[config.mk]
export PLATFORM = asap7
export DESIGN_NAME = div16_seq
export DESIGN_NICKNAME = d
export VERILOG_FILES = /design/src/rtl/fft_fix_pkg.sv /design/src/rtl/div16_seq_divu.sv /design/src/rtl/div16_seq.sv
export SDC_FILE = /design/constraint.sdc
export NUM_CORES = 1
export LEC_CHECK = 0
export BUFFER_PORTS_ARGS = -buffer_cell BUFx2_ASAP7_75t_R
export CAP_MARGIN = 20
export CORE_ASPECT_RATIO = 0.8
export CORE_MARGIN = 1
export CORE_UTILIZATION = 35
export CORNER = BC
export DETAILED_ROUTE_END_ITERATION = 7
export GPL_TIMING_DRIVEN = 0
export SLEW_MARGIN = 10
export SYNTH_ARGS = -nofsm -noshare
export SYNTH_HDL_FRONTEND = slang
export SYNTH_HIERARCHICAL = 1
export SYNTH_MINIMUM_KEEP_SIZE = 0
export SYNTH_SLANG_ARGS = --single-unit
[constraint.sdc]
# times in ps, capacitances in fF
create_clock -name clk -period 499 [get_ports clk]
set_clock_uncertainty 5 [all_clocks]
set_input_delay 49.9 -clock clk [delete_from_list [all_inputs] [get_ports clk]]
set_output_delay 49.9 -clock clk [all_outputs]
set_load 5 [all_outputs]
[src/rtl/fft_fix_pkg.sv]
// Shared fixed-point definitions for the FFT datapath and its calibration divider.
// Widths, saturation limits, divider FSM states and the quotient clamp helper.
package fft_fix_pkg;

    localparam int unsigned DW   = 17;
    localparam int unsigned CW   = 8;
    localparam int unsigned FRAC = 7;
    localparam int unsigned QW   = DW + FRAC;
    localparam int unsigned RW   = CW + 1;
    localparam int unsigned CNTW = $clog2(QW);

    localparam logic [DW-1:0] POS_MAX = 17'h0FFFF;
    localparam logic [DW-1:0] NEG_MIN = 17'h10000;

    typedef enum logic [1:0] {
        IDLE = 2'd0,
        CALC = 2'd1,
        DONE = 2'd2
    } state_t;

    // Returns {sat, q}: applies the sign to a truncated magnitude and clamps to DW bits.
    function automatic logic [DW:0] sat_quot(input logic sign, input logic [QW-1:0] mag);
        logic [DW:0]   res;
        logic [DW-1:0] m;
        m = mag[DW-1:0];
        if (!sign) begin
            if (mag > {{(QW-DW){1'b0}}, POS_MAX}) res = {1'b1, POS_MAX};
            else                                  res = {1'b0, m};
        end else begin
            if (mag > {{(QW-DW){1'b0}}, NEG_MIN}) res = {1'b1, NEG_MIN};
            else                                  res = {1'b0, -m};
        end
        return res;
    endfunction

endpackage

[src/rtl/div16_seq_divu.sv]
// Unsigned 24/8 restoring divider core: one quotient bit per step.
// The quotient shifts into the dividend register as dividend bits shift out.
module divu_core
    import fft_fix_pkg::*;
(
    input  logic          clk,
    input  logic          rst_n,
    input  logic          i_load,
    input  logic          i_step,
    input  logic [QW-1:0] i_dvd,
    input  logic [CW-1:0] i_dvs,
    output logic          o_last,
    output logic [QW-1:0] o_quo_nxt
);

    logic [QW-1:0]   r_dvd;
    logic [RW-1:0]   r_rem;
    logic [CW-1:0]   r_dvs;
    logic [CNTW-1:0] r_cnt;

    logic [RW:0]     w_sh;
    logic            w_ge;
    logic [RW-1:0]   w_rem_nxt;

    always_comb begin
        w_sh      = {r_rem, r_dvd[QW-1]};
        w_ge      = (w_sh >= {2'b00, r_dvs});
        w_rem_nxt = w_ge ? RW'(w_sh - {2'b00, r_dvs}) : w_sh[RW-1:0];
        o_quo_nxt = {r_dvd[QW-2:0], w_ge};
        o_last    = (r_cnt == '0);
    end

    always_ff @(posedge clk) begin
        if (!rst_n) begin
            r_dvd <= '0;
            r_rem <= '0;
            r_dvs <= '0;
            r_cnt <= '0;
        end else if (i_load) begin
            r_dvd <= i_dvd;
            r_rem <= '0;
            r_dvs <= i_dvs;
            r_cnt <= CNTW'(QW - 1);
        end else if (i_step) begin
            r_dvd <= o_quo_nxt;
            r_rem <= w_rem_nxt;
            r_cnt <= r_cnt - CNTW'(1);
        end
    end

endmodule

[src/rtl/div16_seq.sv]
// Sequential signed divider q = (a * 2^FRAC) / b, inverse of the 17x8 fractional multiply.
// Sign handling, saturation and valid/ready handshakes around the unsigned core.
module div16_seq
    import fft_fix_pkg::*;
(
    input  logic          clk,
    input  logic          rst_n,
    input  logic          in_valid,
    output logic          in_ready,
    input  logic [DW-1:0] in_a,
    input  logic [CW-1:0] in_b,
    output logic          out_valid,
    input  logic          out_ready,
    output logic [DW-1:0] out_q,
    output logic          out_sat,
    output logic          out_div0
);

    state_t        r_state;
    logic          r_sign;
    logic [DW-1:0] r_q;
    logic          r_sat;
    logic          r_div0;

    logic [DW-1:0] w_abs_a;
    logic [CW-1:0] w_abs_b;
    logic          w_b_zero;
    logic          w_load;
    logic          w_step;
    logic          w_last;
    logic [QW-1:0] w_dvd;
    logic [QW-1:0] w_quo_nxt;
    logic [DW:0]   w_res;

    // Magnitudes stay unsigned at full width: -65536 -> 65536, -128 -> 128.
    always_comb begin
        w_abs_a  = in_a[DW-1] ? -in_a : in_a;
        w_abs_b  = in_b[CW-1] ? -in_b : in_b;
        w_b_zero = (in_b == '0);
        w_load   = in_valid && (r_state == IDLE) && !w_b_zero;
        w_step   = (r_state == CALC);
        w_dvd    = {w_abs_a, {FRAC{1'b0}}};
        w_res    = sat_quot(r_sign, w_quo_nxt);
    end

    divu_core u_core (
        .clk       (clk),
        .rst_n     (rst_n),
        .i_load    (w_load),
        .i_step    (w_step),
        .i_dvd     (w_dvd),
        .i_dvs     (w_abs_b),
        .o_last    (w_last),
        .o_quo_nxt (w_quo_nxt)
    );

    // The result is formed from the core's final-step quotient on the edge entering DONE.
    always_ff @(posedge clk) begin
        if (!rst_n) begin
            r_state <= IDLE;
            r_sign  <= 1'b0;
            r_q     <= '0;
            r_sat   <= 1'b0;
            r_div0  <= 1'b0;
        end else begin
            case (r_state)
                IDLE: begin
                    if (in_valid) begin
                        r_sign <= in_a[DW-1] ^ in_b[CW-1];
                        if (w_b_zero) begin
                            r_state <= DONE;
                            r_q     <= in_a[DW-1] ? NEG_MIN : POS_MAX;
                            r_sat   <= 1'b1;
                            r_div0  <= 1'b1;
                        end else begin
                            r_state <= CALC;
                        end
                    end
                end
                CALC: begin
                    if (w_last) begin
                        r_state <= DONE;
                        r_q     <= w_res[DW-1:0];
                        r_sat   <= w_res[DW];
                        r_div0  <= 1'b0;
                    end
                end
                DONE: begin
                    if (out_ready) r_state <= IDLE;
                end
                default: r_state <= IDLE;
            endcase
        end
    end

    assign in_ready  = (r_state == IDLE);
    assign out_valid = (r_state == DONE);
    assign out_q     = r_q;
    assign out_sat   = r_sat;
    assign out_div0  = r_div0;

endmodule

### After elaboration in Yosys (flattened, before gate mapping)

Cells that the tools add are included.

* logic and storage cells: 65
* input bits: 29
* flip-flop bits (word level): 68

* reduce and logical (&&, ||, !) cells: 12
* bitwise logic cells: 2
* order comparisons: 3
* eq/ne operators: 6
* mux-type cells: 26
* $add $sub $neg: 5

Operator list (number)
* two-way mux 17 bit: 5
* two-way mux 18 bit: 3
* two-way mux 24 bit: 2
* negation 17 bit: 2
* one-hot mux 17 bit (2 select lines): 1
* greater-than comparator 24 x 16 -> 1 bit, second input constant: 1
* greater-than comparator 24 x 17 -> 1 bit, second input constant: 1
* greater-or-equal comparator 10 x 8 -> 1 bit: 1
* two-way mux 5 bit: 2
* two-way mux 9 bit: 1
* subtractor 9 x 8 -> 9 bit: 1
* logical NOT 8 bit: 1
* two-way mux 2 bit: 4
* two-way mux 8 bit: 1
* negation 8 bit: 1
* one-hot mux 2 bit (3 select lines): 1
* logical NOT 5 bit: 1
* subtractor 5 x 1 -> 5 bit, second input constant: 1
* two-way mux 1 bit: 4
* != test 2 x 1 -> 1 bit, second input constant: 2
* != test 2 bit, second input constant: 2
* one-hot mux 1 bit (2 select lines): 2
* AND reduction 4 bit: 1
* nonzero test 2 bit: 2
* other kinds (10): 11

### Longest topological paths before layout

Gate-level depths: netlist of the first run.

* depth after elaboration: 6
* depth in mapped cells: 15

### Hierarchy

Netlist of the first run, hierarchy kept.

By module, submodules not included
* divu_core: area each 41.582 um^2, cells an instance 353, times used 1, seq. area each 13.414 um^2
* div16_seq: area each 31.420 um^2, cells an instance 269, times used 1, seq. area each 6.415 um^2

### Least setup slack after synthesis of the first run

OpenSTA, ideal clock, no wires.

* kind: register to register
* from: register u_core.r_dvs[0]
* to: register r_sat, in the netlist out_sat
* setup time: 10.1 ps
* path slack: 114.4 ps
* cell stages (with the launch flop): 16
* period minus slack after synthesis: 384.6 ps
* required time: 483.9 ps
* arrival time: 369.6 ps
* path buffers: 2
* path through: DFFHQNx1 > INVx1 > AND2x2 > FAx1 > MAJx2 > AO221x2 > AO221x2 > NAND2x2 > INVx6 > BUFx2 > OR5x1 > BUFx3 > OR3x2 > OA33x2 > OR3x1 > OA211x2

* longest elaborated chain between the ends: 6
* elaborated cells on any way between the ends: 8
* those cells by class: order compare (3); mux (5)

RTL lines
* from (decl): line div16_seq_divu.sv:18 `logic [CW-1:0] r_dvs;`
* from (signal assigned): line div16_seq_divu.sv:42 `r_dvs <= i_dvs;`
* greater-or-equal comparator 10 x 8 -> 1 bit *: line div16_seq_divu.sv:27 `w_ge = (w_sh >= {2'b00, r_dvs});`
* net u_core.w_ge: line div16_seq_divu.sv:22 `logic w_ge;`
* greater-than comparator 24 x 16 -> 1 bit or greater-than comparator 24 x 17 -> 1 bit (tied branches): line fft_fix_pkg.sv:27, fft_fix_pkg.sv:30
* two-way mux 18 bit, on equally long branches: line fft_fix_pkg.sv:27, fft_fix_pkg.sv:30
* two-way mux 18 bit *: line fft_fix_pkg.sv:26 `if (!sign) begin`
* two-way mux 1 bit *: line div16_seq.sv:81 `if (w_last) begin`
* one-hot mux 1 bit (2 select lines) *: line div16_seq.sv:66 `case (r_state)`
* to (signal assigned): line div16_seq.sv:84 `r_sat <= w_res[DW];`
* to (decl): line div16_seq.sv:22 `logic r_sat;`

Mark *: on every way through the listed nets, which the timed path passes. The rest lies on a longest branch. The select of a mux whose other input is x is not followed.
A chain may end at the register's enable or synchronous reset.

### Worst setup path in the final report of the first run

* from: register u_core.r_dvs[0]
* to: register r_q[16], in the netlist out_q[16]

* longest elaborated chain between the ends: 6
* elaborated cells on any way between the ends: 9
* those cells by class: add/sub (1); order compare (3); mux (5)

RTL lines
* greater-or-equal comparator 10 x 8 -> 1 bit *: line div16_seq_divu.sv:27
* net u_core.w_ge: line div16_seq_divu.sv:22
* greater-than comparator 24 x 16 -> 1 bit, or another cell as far along: line fft_fix_pkg.sv:27 `if (mag > {{(QW-DW){1'b0}}, POS_MAX}) res = {1'b1, POS_MAX};`
* two-way mux 18 bit, on equally long branches: line fft_fix_pkg.sv:27, fft_fix_pkg.sv:30
* two-way mux 18 bit *: line fft_fix_pkg.sv:26
* two-way mux 17 bit *: line div16_seq.sv:81
* one-hot mux 17 bit (2 select lines) *: line div16_seq.sv:66
* to (signal assigned): line div16_seq.sv:72 `r_q <= in_a[DW-1] ? NEG_MIN : POS_MAX;`
* to (signal assigned): line div16_seq.sv:83 `r_q <= w_res[DW-1:0];`
* to (decl): line div16_seq.sv:21 `logic [DW-1:0] r_q;`

Marked as above.

==> impl_results.md, run 1 <==
- First-pass GRT wire length: 2430 um
- CTS tree: done
- Yosys cell types: 44
- Synth top area share: 27.2%
- I/O pins: 50
- Area added between synthesis and finish: 11.3%
- Clock Latency Late Sink: 48 ps
- WS Path Type: flop to flop
- Origin of the critical flop-to-flop path: u_core/r_dvs[0]
- CP Launch Point: u_core/r_dvs[0]
- Required @ worst endpoint: 538 ps
- Hold_buf cts: 0
- Tcrit/Tclk final: 82.6%
- GP Congestion: 0.554
- Worst-path clk slew: 16 ps
- Worst setup SP type: flop
- Post-CTS Setup Inserts: 0
- Crit path buffers/inverters: 4
- Sw Share: 34.8%
- Max Fanout on Critical Path: 8
- Share of layout cells above drive strength 1: 45.7%
- Max Buffers Root-to-Sink: 2
- Commonest non-fill, non-tap cells in the layout: 104 x BUFx2, 70 x INVx1, 68 x DFFHQNx1
- CTS sink cnt: 68
- Root Driver: BUFx4
- NetSw: 288 uW
- #FFs+latches synth: 68
- Via density: 7.15
- Xor and xnor area share after synthesis: 8.57%
- Worst-margin pin slew: 47.7 ps
- Final Non-Filler Cells: 783
- CP arrival: 451 ps
- Die area: 271 um^2
- Vias in the first global route: 4,980
- Share of total power in the clock network: 19.9%
- Cells after DPL: 769
- Slew margin rel.: 85.1%
- Cell count after synthesis: 622
- Hold Path Class: input port to flop
- Critical R2R Capture: out_q[16]
- Register share of total power: 32.1%
- Dominant cells by area after synthesis: DFFHQNx1 27%, OA211x2 7.8%, NAND2x1 7.5%
- DR pass1 iterations: 4
- Setup TNS: 0 ps
- Ant diodes: 0
- Compound-Gate Fraction of Synth Area: 26.7%
- Status: complete, no violations
- Initial core utilization: 35.7%
- F_max: 2430 MHz
- Area leader, netlist: DFFHQNx1
- Hold Crit Start: in_b[0]
- Final net count: 716
- Slowest cell on crit path: DFFHQNx1
- Hold Path Depth: 2
- Total CTS buffers: 9
- Maxcap violations: 0
- Crit-path leading delay family: simple AND/OR/NAND/NOR gates
- HPWL Detailed: 1210 um
- Post-Route WL: 1530 um
- Lkg Pwr: 55.5 nW
- CP Capture Type: flop
- Adder-cell share of the synthesized area: 0.819%
- FF-to-FF setup slack: 87 ps
- Rows: 47
- Residual DRC: 0
- Pwr/cell area: 10,200 mW/mm^2
- Simple-Gate Fraction of Synth Area: 25.7%
- Setup-failing EPs final: 0
- Fin crit period: 412 ps
- Gr ovfl total: 0
- Final Hold Fails: 0
- Avg WL per Cell: 1.96 um
- Internal power: 541 uW
- Core area: 204 um^2
- Cell Area, Synth: 73.0 um^2
- Slew Limit Fails: 0
- Die W: 18.1 um
- Max VDD drop: 3380 uV
- Via count: 5,602
- CP cell instances: INVx1 -> AND2x2 -> FAx1 -> MAJx2 -> AO221x2 -> AO221x2 -> NAND2x2 -> INVx6 -> BUFx2 -> OR5x1 -> BUFx3 -> OR3x2 -> OR5x1 -> OA211x2 -> OA21x2
- Die height: 14.9 um
- Post-cts sizing count: 0
- Seq/Total Area, Yosys: 27.2%
- Largest net degree at the start of global routing: 11
- ANT nets after route: 0
- Comb pwr share: 48.0%
- CP max stage delay: 44 ps
- Avg Inst Size Synth: 0.117 um^2
- Hold Path End: u_core/r_dvs[0]
- FF-to-FF path depth: 15
- Yosys warning count: 33
- Number of I/O port buffers: 47
- Largest family of logic cells by synthesized area: compound AO/OA/AOI/OAI gates
- Total track usage: 6.95%
- Unrepaired setup endpoints after global routing: false
- H-tree Lvls: 3
- Hold Worst Slack: 21.6 ps
- Commonest non-fill, non-tap cell in the layout: BUFx2
- DR iter-0 viols: 185
worst max-delay path by stage:
| stage | endpoint | slack, ps | depth (start not counted) |
|---|---|---|---|
| floorplan | out_sat | 114 | 15 |
| global placement | out_q[16] | 89 | 15 |
| detailed placement | out_q[16] | 89 | 15 |
| CTS | out_q[16] | 90 | 15 |
| global route | out_q[16] | 76 | 15 |
| finish | out_q[16] | 87 | 15 |
power groups by stage:
stage	Combinational (mW)	Clock (mW)	Sequential, mW
2_1_floorplan	0.348	0	0.272
3_3_place_gp	0.394	0	0.273
3_5_place_dp	0.397	0	0.274
4_1_cts	0.398	0.167	0.267
5_1_grt	0.415	0.173	0.268
6_report	0.398	0.165	0.266
area by class of cell:
type | instances | area (um^2)
Buffer | 61 | 4.65
Clock buffer | 14 | 1.85
Fill cell | 1049 | 123
Inverter | 73 | 3.32
Multi-Input combinational cell | 419 | 45.2
Sequential cell | 68 | 19.8
Tap cell | 94 | 2.74
Tie cell | 7 | 0.306
Timing Repair Buffer | 47 | 3.43
logic make-up (layout without fill, tap and decap cells):
kind of cell	count (synthesis)	after routing
AO/OA/AOI/OAI	173	173
XOR/XNOR	39	39
adder cells (fa/ha/maj)	4	4
buffers and inverters	134	195
flip-flops	68	68
other	1	7
AND/OR/NAND/NOR	203	203
per-stage QoR:
step / instance area [um^2] / worst slack, ps / power (mW) / util (%)
after floorplan: 73.3 / 114 / 0.619 / -
after global placement: 79.4 / 89.4 / 0.667 / 38.9
after detailed placement: 79.4 / 89.4 / 0.671 / 38.9
after CTS: 81.3 / 89.7 / 0.831 / 39.8
after global routing: 81.3 / 75.5 / 0.856 / 39.8
final: 81.3 / 86.8 / 0.829 / 39.8
Yosys cell counts (all sizes together):
master and instances:
NOR2 2, XOR2 14, OR3 29, BUF 61
AO32 16, AND5 3, NAND2 64, XNOR2 25
FA 1, AOI21 4, OA211 49, AND3 21
AO222 1, AND4 8, OAI21 12, OR2 9
AO21 42, OA33 1, AO22 2, DFFHQN 68
AOI221 2, AND2 42, OR4 17, AOI211 1
OA31 3, INV 73, AO31 1, AO221 7
MAJ 3, NOR3 4, TIELO 1, OR5 4
OA21 32
per-layer routing:
| metal | track usage, % | vias up | part of all wire (%) | routed length, um |
|---|---|---|---|---|
| M2 | 18.3 | 3026 | 45 | 696 |
| M6 | 0 | 0 | 0 | 0 |
| M3 | 12.1 | 281 | 43 | 661 |
| M1 | - | 2264 | - | - |
| M5 | 1.71 | 0 | 2.0 | 30 |
| M7 | 0 | - | 0 | 0 |
| M4 | 2.06 | 31 | 9.5 | 146 |
worst register-to-register path, stage delays in order (launching register included):
cell and delay [ps]:
DFFHQNx1 44, INVx1 13, AND2x2 17, FAx1 19, MAJx2 27, AO221x2 30
AO221x2 35, NAND2x2 25, INVx6 10, BUFx2 21, OR5x1 31, BUFx3 19
OR3x2 31, OR5x1 36, OA211x2 30, OA21x2 17
registers in the layout, indices dropped and copies added (netlist names):
signal / flops
out_sat: 1
u_core/r_dvs: 8
r_state: 2
r_sign: 1
u_core/r_dvd: 24
out_q: 17
u_core/r_cnt: 5
u_core/r_rem: 9
out_div0: 1
Power figures use the tool's default switching activity.
==> inputs of run 2 (changes only) <==
Clock period 499 ps to 374 ps, I/O delays scaled along.
==> impl_results.md, run 2 (synthesis results as in run 1) <==
- Avg WL per Cell: 1.98 um (+0.92%)
- Commonest non-fill, non-tap cells in the layout: 102 x BUFx2, 70 x INVx1, 68 x DFFHQNx1
- Total track usage: 7.11% (+0.16 points)
- CP arrival: 401 ps (-50 ps)
- Util after Layout: 40.1% (+0.27 points)
- WS Path Type: flop to flop
- CTS tree: done
- Number of I/O port buffers: 47 (unchanged)
- FF-to-FF path depth: 14 (-1)
- Crit path depth: 14 (-1)
- Ant diodes: 0 (unchanged)
- Final net count: 723 (+0.98%)
- Fin crit period: 360 ps (-52.2 ps)
- F_max: 2780 MHz (+14%)
- Worst setup SP type: flop
- Residual DRC: 0 (unchanged)
- Via density: 7.15 (about the same)
- Origin of the critical flop-to-flop path: u_core/r_dvs[0]
- Number of flip-flops in the largest register: 24 (unchanged)
- Slowest cell on crit path: DFFHQNx1
- Via count: 5,659 (+1.0%)
- Initial core utilization: 35.7% (unchanged)
- CP cell instances: INVx1 -> AND2x2 -> FAx1 -> MAJx2 -> AO221x2 -> AO221x2 -> NAND2x2 -> INVx6 -> OR5x1 -> BUFx3 -> OR3x2 -> OR5x1 -> OA211x2 -> OA21x2
- Hold Worst Slack: 8.87 ps (-12.8 ps)
- Crit path buffers/inverters: 3 (-1)
- Sw Share: 35.0% (+0.26 points)
- Hold_buf cts: 0 (unchanged)
- Die W: 18.1 um (unchanged)
- Final Hold Fails: 0 (unchanged)
- CP Launch Point: u_core/r_dvs[0]
- Maxcap violations: 0 (unchanged)
- Required @ worst endpoint: 415 ps (-123 ps)
- Vias in the first global route: 5,026 (+0.92%)
- Critical R2R Capture: out_q[16]
- Die area: 271 um^2 (unchanged)
- Design Area, Final: 81.8 um^2 (+0.68%)
- Slew Limit Fails: 0 (unchanged)
- I/O pins: 50 (unchanged)
- Commonest non-fill, non-tap cell in the layout: BUFx2
- Post-Route WL: 1560 um (+2.0%)
- Status: complete, no violations
- Worst-path clk slew: 16 ps (about the same)
- Gr ovfl total: 0 (unchanged)
- CTS sink cnt: 68 (unchanged)
- NetSw: 391 uW (+36%)
- Hold Path Class: input port to flop
- Max Fanout on Critical Path: 6 (-2)
- ANT nets after route: 0 (unchanged)
- Post-cts sizing count: 0 (unchanged)
- FF-to-FF setup slack: 14 ps (-73 ps)
- Register share of total power: 31.9% (-0.2 points)
- Setup TNS: 0 ps (unchanged)
- Die height: 14.9 um (unchanged)
- Largest net degree at the start of global routing: 11 (unchanged)
- Crit-path leading delay family: simple AND/OR/NAND/NOR gates
- CP max stage delay: 39 ps (-4 ps)
- Unrepaired setup endpoints after global routing: false
- Core area: 204 um^2 (unchanged)
- Lkg Pwr: 55.9 nW (+0.79%)
- H-tree Lvls: 3 (unchanged)
- Max Buffers Root-to-Sink: 2 (unchanged)
- Share of total power in the clock network: 18.8% (-1.1 points)
- Tcrit/Tclk final: 96.3% (+14 points)
- Pwr/cell area: 13,600 mW/mm^2 (+34%)
- Slew margin rel.: 85.6% (+0.48 points)
- Area post-placement: 79.5 um^2 (+0.11%)
- Root Driver: BUFx4
- First-pass GRT wire length: 2490 um (+2.5%)
- HPWL Detailed: 1220 um (+0.95%)
- Crit path to: out_q[16]
- CP Capture Type: flop
- Comb pwr share: 49.3% (+1.3 points)
- Top reg by flops: u_core/r_dvd
- Worst-margin pin slew: 46.2 ps (-1.54 ps)
- DR iter-0 viols: 138 (-25%)
- Clock Latency Late Sink: 47 ps (about the same)
- Internal power: 724 uW (+34%)
- Area added between synthesis and finish: 12.1%
- GP Congestion: 0.559 (+0.81%)
- Max VDD drop: 4050 uV (+20%)
- Rows: 47 (unchanged)
- DR pass1 iterations: 5 (+1)
- Setup-failing EPs final: 0 (unchanged)
- Share of layout cells above drive strength 1: 46.3% (+0.62 points)
- Total CTS buffers: 9 (unchanged)
- Total power: 1.12 mW (+35%)
[run 2: layer usage]
metal | share of wire (%) | up-vias | routed length [um] | track usage (%)
M1 | - | 2279 | - | -
M2 | 46 | 3019 | 721 | 18.9
M3 | 43 | 328 | 669 | 12.0
M4 | 9.5 | 33 | 149 | 2.76
M5 | 1.6 | 0 | 25 | 1.29
M6 | 0 | 0 | 0 | 0
M7 | 0 | - | 0 | 0
[run 2: stage by stage]
step | cells | setup slack, ps
finish | 791 | 14.0
floorplan | 628 | 1.52
CTS | 787 | 0.0235
detailed placement | 769 | -23.1
global placement | 769 | -23.2
global route | 791 | 3.32
[run 2: worst reg2reg max path, delay by kind of cell (launching register included)]
family | cells | stage delay, ps
flip-flops | 1 | 39
AND/OR/NAND/NOR | 5 | 126
buffers and inverters | 3 | 38
AO/OA/AOI/OAI | 4 | 104
adder cells (fa/ha/maj) | 2 | 47
[run 2: how the worst min path moves through the flow]
stage	from	to	cells past startpoint	slack [ps]
2_1_floorplan	rst_n	u_core/r_cnt[3]	2	37
3_3_place_gp	out_q[6]	out_q[6]	2	39
4_1_cts	in_b[0]	u_core/r_dvs[0]	2	7
5_1_grt	in_b[0]	u_core/r_dvs[0]	2	6
6_report	in_b[0]	u_core/r_dvs[0]	2	9
3_5_place_dp	out_q[6]	out_q[6]	2	40
[run 2: layout make-up]
cell class	instances	area, um^2
buffer	60	4.59
clock buffer	15	1.76
fill	1040	122
inverter	73	3.32
multi-input combinational	419	45.2
sequential	68	19.8
tap	94	2.74
tie	7	0.306
timing repair buffer	55	4.13
[run 2: repair_timing]
| item | in CTS | in global routing |
|---|---|---|
| setup buffers | 3 | 5 |
| setup endpoints to repair | 15 | 8 |
| pin swaps | 2 | 6 |
[run 2: power by group through the flow]
stage          Combinational (mW)  Clock [mW]  Sequential, mW
2_1_floorplan               0.467           0           0.363
3_3_place_gp                0.529           0           0.365
3_5_place_dp                0.533           0           0.366
4_1_cts                     0.542       0.212           0.356
5_1_grt                     0.574       0.221           0.357
6_report                    0.550       0.210           0.355
==> inputs of run 3 (changes only) <==
Settings changed: PLACE_DENSITY set to 0.53, RECOVER_POWER set to 25.
==> impl_results.md, run 3 (synthesis results as in run 1) <==
- Clock Latency Late Sink: 48 ps (about the same)
- Ant diodes: 0 (unchanged)
- Hold Path Depth: 2 (unchanged)
- Worst-path clk slew: 17 ps (about the same)
- I/O pins: 50 (unchanged)
- Unrepaired setup endpoints after global routing: false
- Slew margin rel.: 86.3% (+0.75 points)
- Via density: 7.13 (-0.39%)
- DR iter-0 viols: 150 (+8.7%)
- M4 wire length: 130 um (-13%)
- GR Util M4: 1.92% (-0.83 points)
- ANT nets after route: 0 (unchanged)
- GP Congestion: 0.553 (-1.1%)
- Area added between synthesis and finish: 13.6%
- Die height: 14.9 um (unchanged)
- CP Capture Type: flop
- Worst-margin pin slew: 43.8 ps (-2.39 ps)
- DR pass1 iterations: 4 (-1)
- Residual DRC: 0 (unchanged)
- F_max: 2790 MHz (+0.57%)
- Via count: 5,687 (+0.49%)
- Total CTS buffers: 9 (unchanged)
- Maxcap violations: 0 (unchanged)
- Hold_buf cts: 0 (unchanged)
- Slowest cell on crit path: DFFHQNx1
- Util after Layout: 40.6% (+0.54 points)
- Final Hold Fails: 0 (unchanged)
- Commonest non-fill, non-tap cells in the layout: 102 x BUFx2, 70 x INVx1, 68 x DFFHQNx1
- WL M2: 756 um (+4.9%)
- Grt M2 use: 19.3% (+0.38 points)
- Rows: 47 (unchanged)
- Fill cell count: 1,081 (+3.9%)
- Core area: 204 um^2 (unchanged)
- Largest net degree at the start of global routing: 12 (+1)
- Total track usage: 7.18% (+0.076 points)
- Top reg by flops: u_core/r_dvd
- Wire length on M3: 694 um (+3.7%)
- Setup TNS: 0 ps (unchanged)
- Die W: 18.1 um (unchanged)
- HPWL Detailed: 1240 um (+0.98%)
- CP max stage delay: 40 ps (about the same)
- Die area: 271 um^2 (unchanged)
- Commonest non-fill, non-tap cell in the layout: BUFx2
- Tcrit/Tclk final: 95.7% (-0.54 points)
- Busiest grt layer: M2
- Pwr/cell area: 13,900 mW/mm^2 (+2.1%)
- Hold Worst Slack: 8.77 ps (-0.0916 ps)
- CP most frequent cell: AO221x2
- H-tree Lvls: 3 (unchanged)
- Max VDD drop: 3330 uV (-18%)
- Share of layout cells above drive strength 1: 47.0% (+0.68 points)
- Max Buffers Root-to-Sink: 2 (unchanged)
- Status: complete, no violations
- Area post-placement: 79.5 um^2 (unchanged)
- Root Driver: BUFx4
- Hold Path Class: input port to flop
- First-pass GRT wire length: 2500 um (+0.36%)
- Worst setup SP type: flop
- Required @ worst endpoint: 415 ps (about the same)
- Avg WL per Cell: 2.02 um (+2.1%)
- FF-to-FF path depth: 15 (+1)
- Vias in the first global route: 5,053 (+0.54%)
- Number of I/O port buffers: 47 (unchanged)
- Slew Limit Fails: 0 (unchanged)
- Lkg Pwr: 56.9 nW (+1.7%)
- Final net count: 729 (+0.83%)
- CTS sink cnt: 68 (unchanged)
- Setup-failing EPs final: 0 (unchanged)
- Number of flip-flops in the largest register: 24 (unchanged)
- CP cell instances: INVx1 -> AND2x2 -> FAx1 -> MAJx2 -> AO221x2 -> AO221x2 -> NAND2x2 -> INVx6 -> OR5x1 -> BUFx3 -> OR3x2 -> BUFx6f -> OA211x2 -> OR4x1 -> AO32x1
- Design Area, Final: 82.9 um^2 (+1.3%)
- WS Path Type: flop to flop
- Post-Route WL: 1610 um (+3.0%)
- Gr ovfl total: 0 (unchanged)
- GR Util M3: 12.4% (+0.40 points)
- Fin crit period: 358 ps (-2.03 ps)
- Initial core utilization: 35.7% (unchanged)
- Max Fanout on Critical Path: 10 (+4)
- CP arrival: 399 ps (-2 ps)
- CTS tree: done
## run 3: cell count changes in the layout (fill, tap and decap cells not counted), sizes merged
cell  change
BUF       +4
AO31      +1
INV       +2
## run 3: timing repair
action | 4_1_cts | 5_1_grt
setup buffers | 9 | 4
pin swaps | 5 | 7
setup endpoints to repair | 17 | 11
cloned | 0 | 1
resized for setup | 0 | 1
endpoints found under the hold margin | 0 | 0
## run 3: cell type report
type	count	area (um^2)	share of cell area, %
inverter	73	3.32	4.01
multi-input combinational	420	45.5	54.9
tie	7	0.306	0.369
clock inverter	2	0.146	0.176
tap	94	2.74	3.31
clock buffer	14	1.85	2.23
buffer	60	4.59	5.54
sequential	68	19.8	23.9
timing repair buffer	60	4.62	5.57
## run 3: routing by layer
metal  vias up  share of wire, %
M1        2294                 -
M4          33               8.1
M5           0               1.8
M3         290                43
M7           -                 0
M2        3070                47
M6           0                 0
## run 3: path summary, 6_finish.rpt
kind,start,end,slack (ps)
worst min register to register,out_q[5],out_q[5],39
worst min-delay path,in_b[0],u_core/r_dvs[0],9
worst max register to register,u_core/r_dvs[0],out_q[15],16
worst max-delay path,u_core/r_dvs[0],out_q[15],16
## run 3: worst max-delay path: cells and delay by family (launching register included)
kind                       cells  cell delay [ps]
AOI/OAI and AO/OA              4               99
adders and majority gates      2               42
buffers and inverters          4               52
DFF                            1               40
and+or+nand+nor                5              113
## run 3: per-stage QoR
stage	instances	power, mW	worst slack [ps]
global route	798	1.19	5.12
detailed placement	769	0.900	-29.9
CTS	794	1.15	2.24
floorplan	628	0.830	1.52
finish	798	1.15	16.0
global placement	769	0.897	-28.0
## run 3: report_power, final
group          leakage (nW)  internal [mW]  switching, mW
Sequential             11.0          0.331         0.0242
Clock                  1.64          0.127          0.105
Combinational          44.2          0.289          0.278
Total                  56.9          0.747          0.407
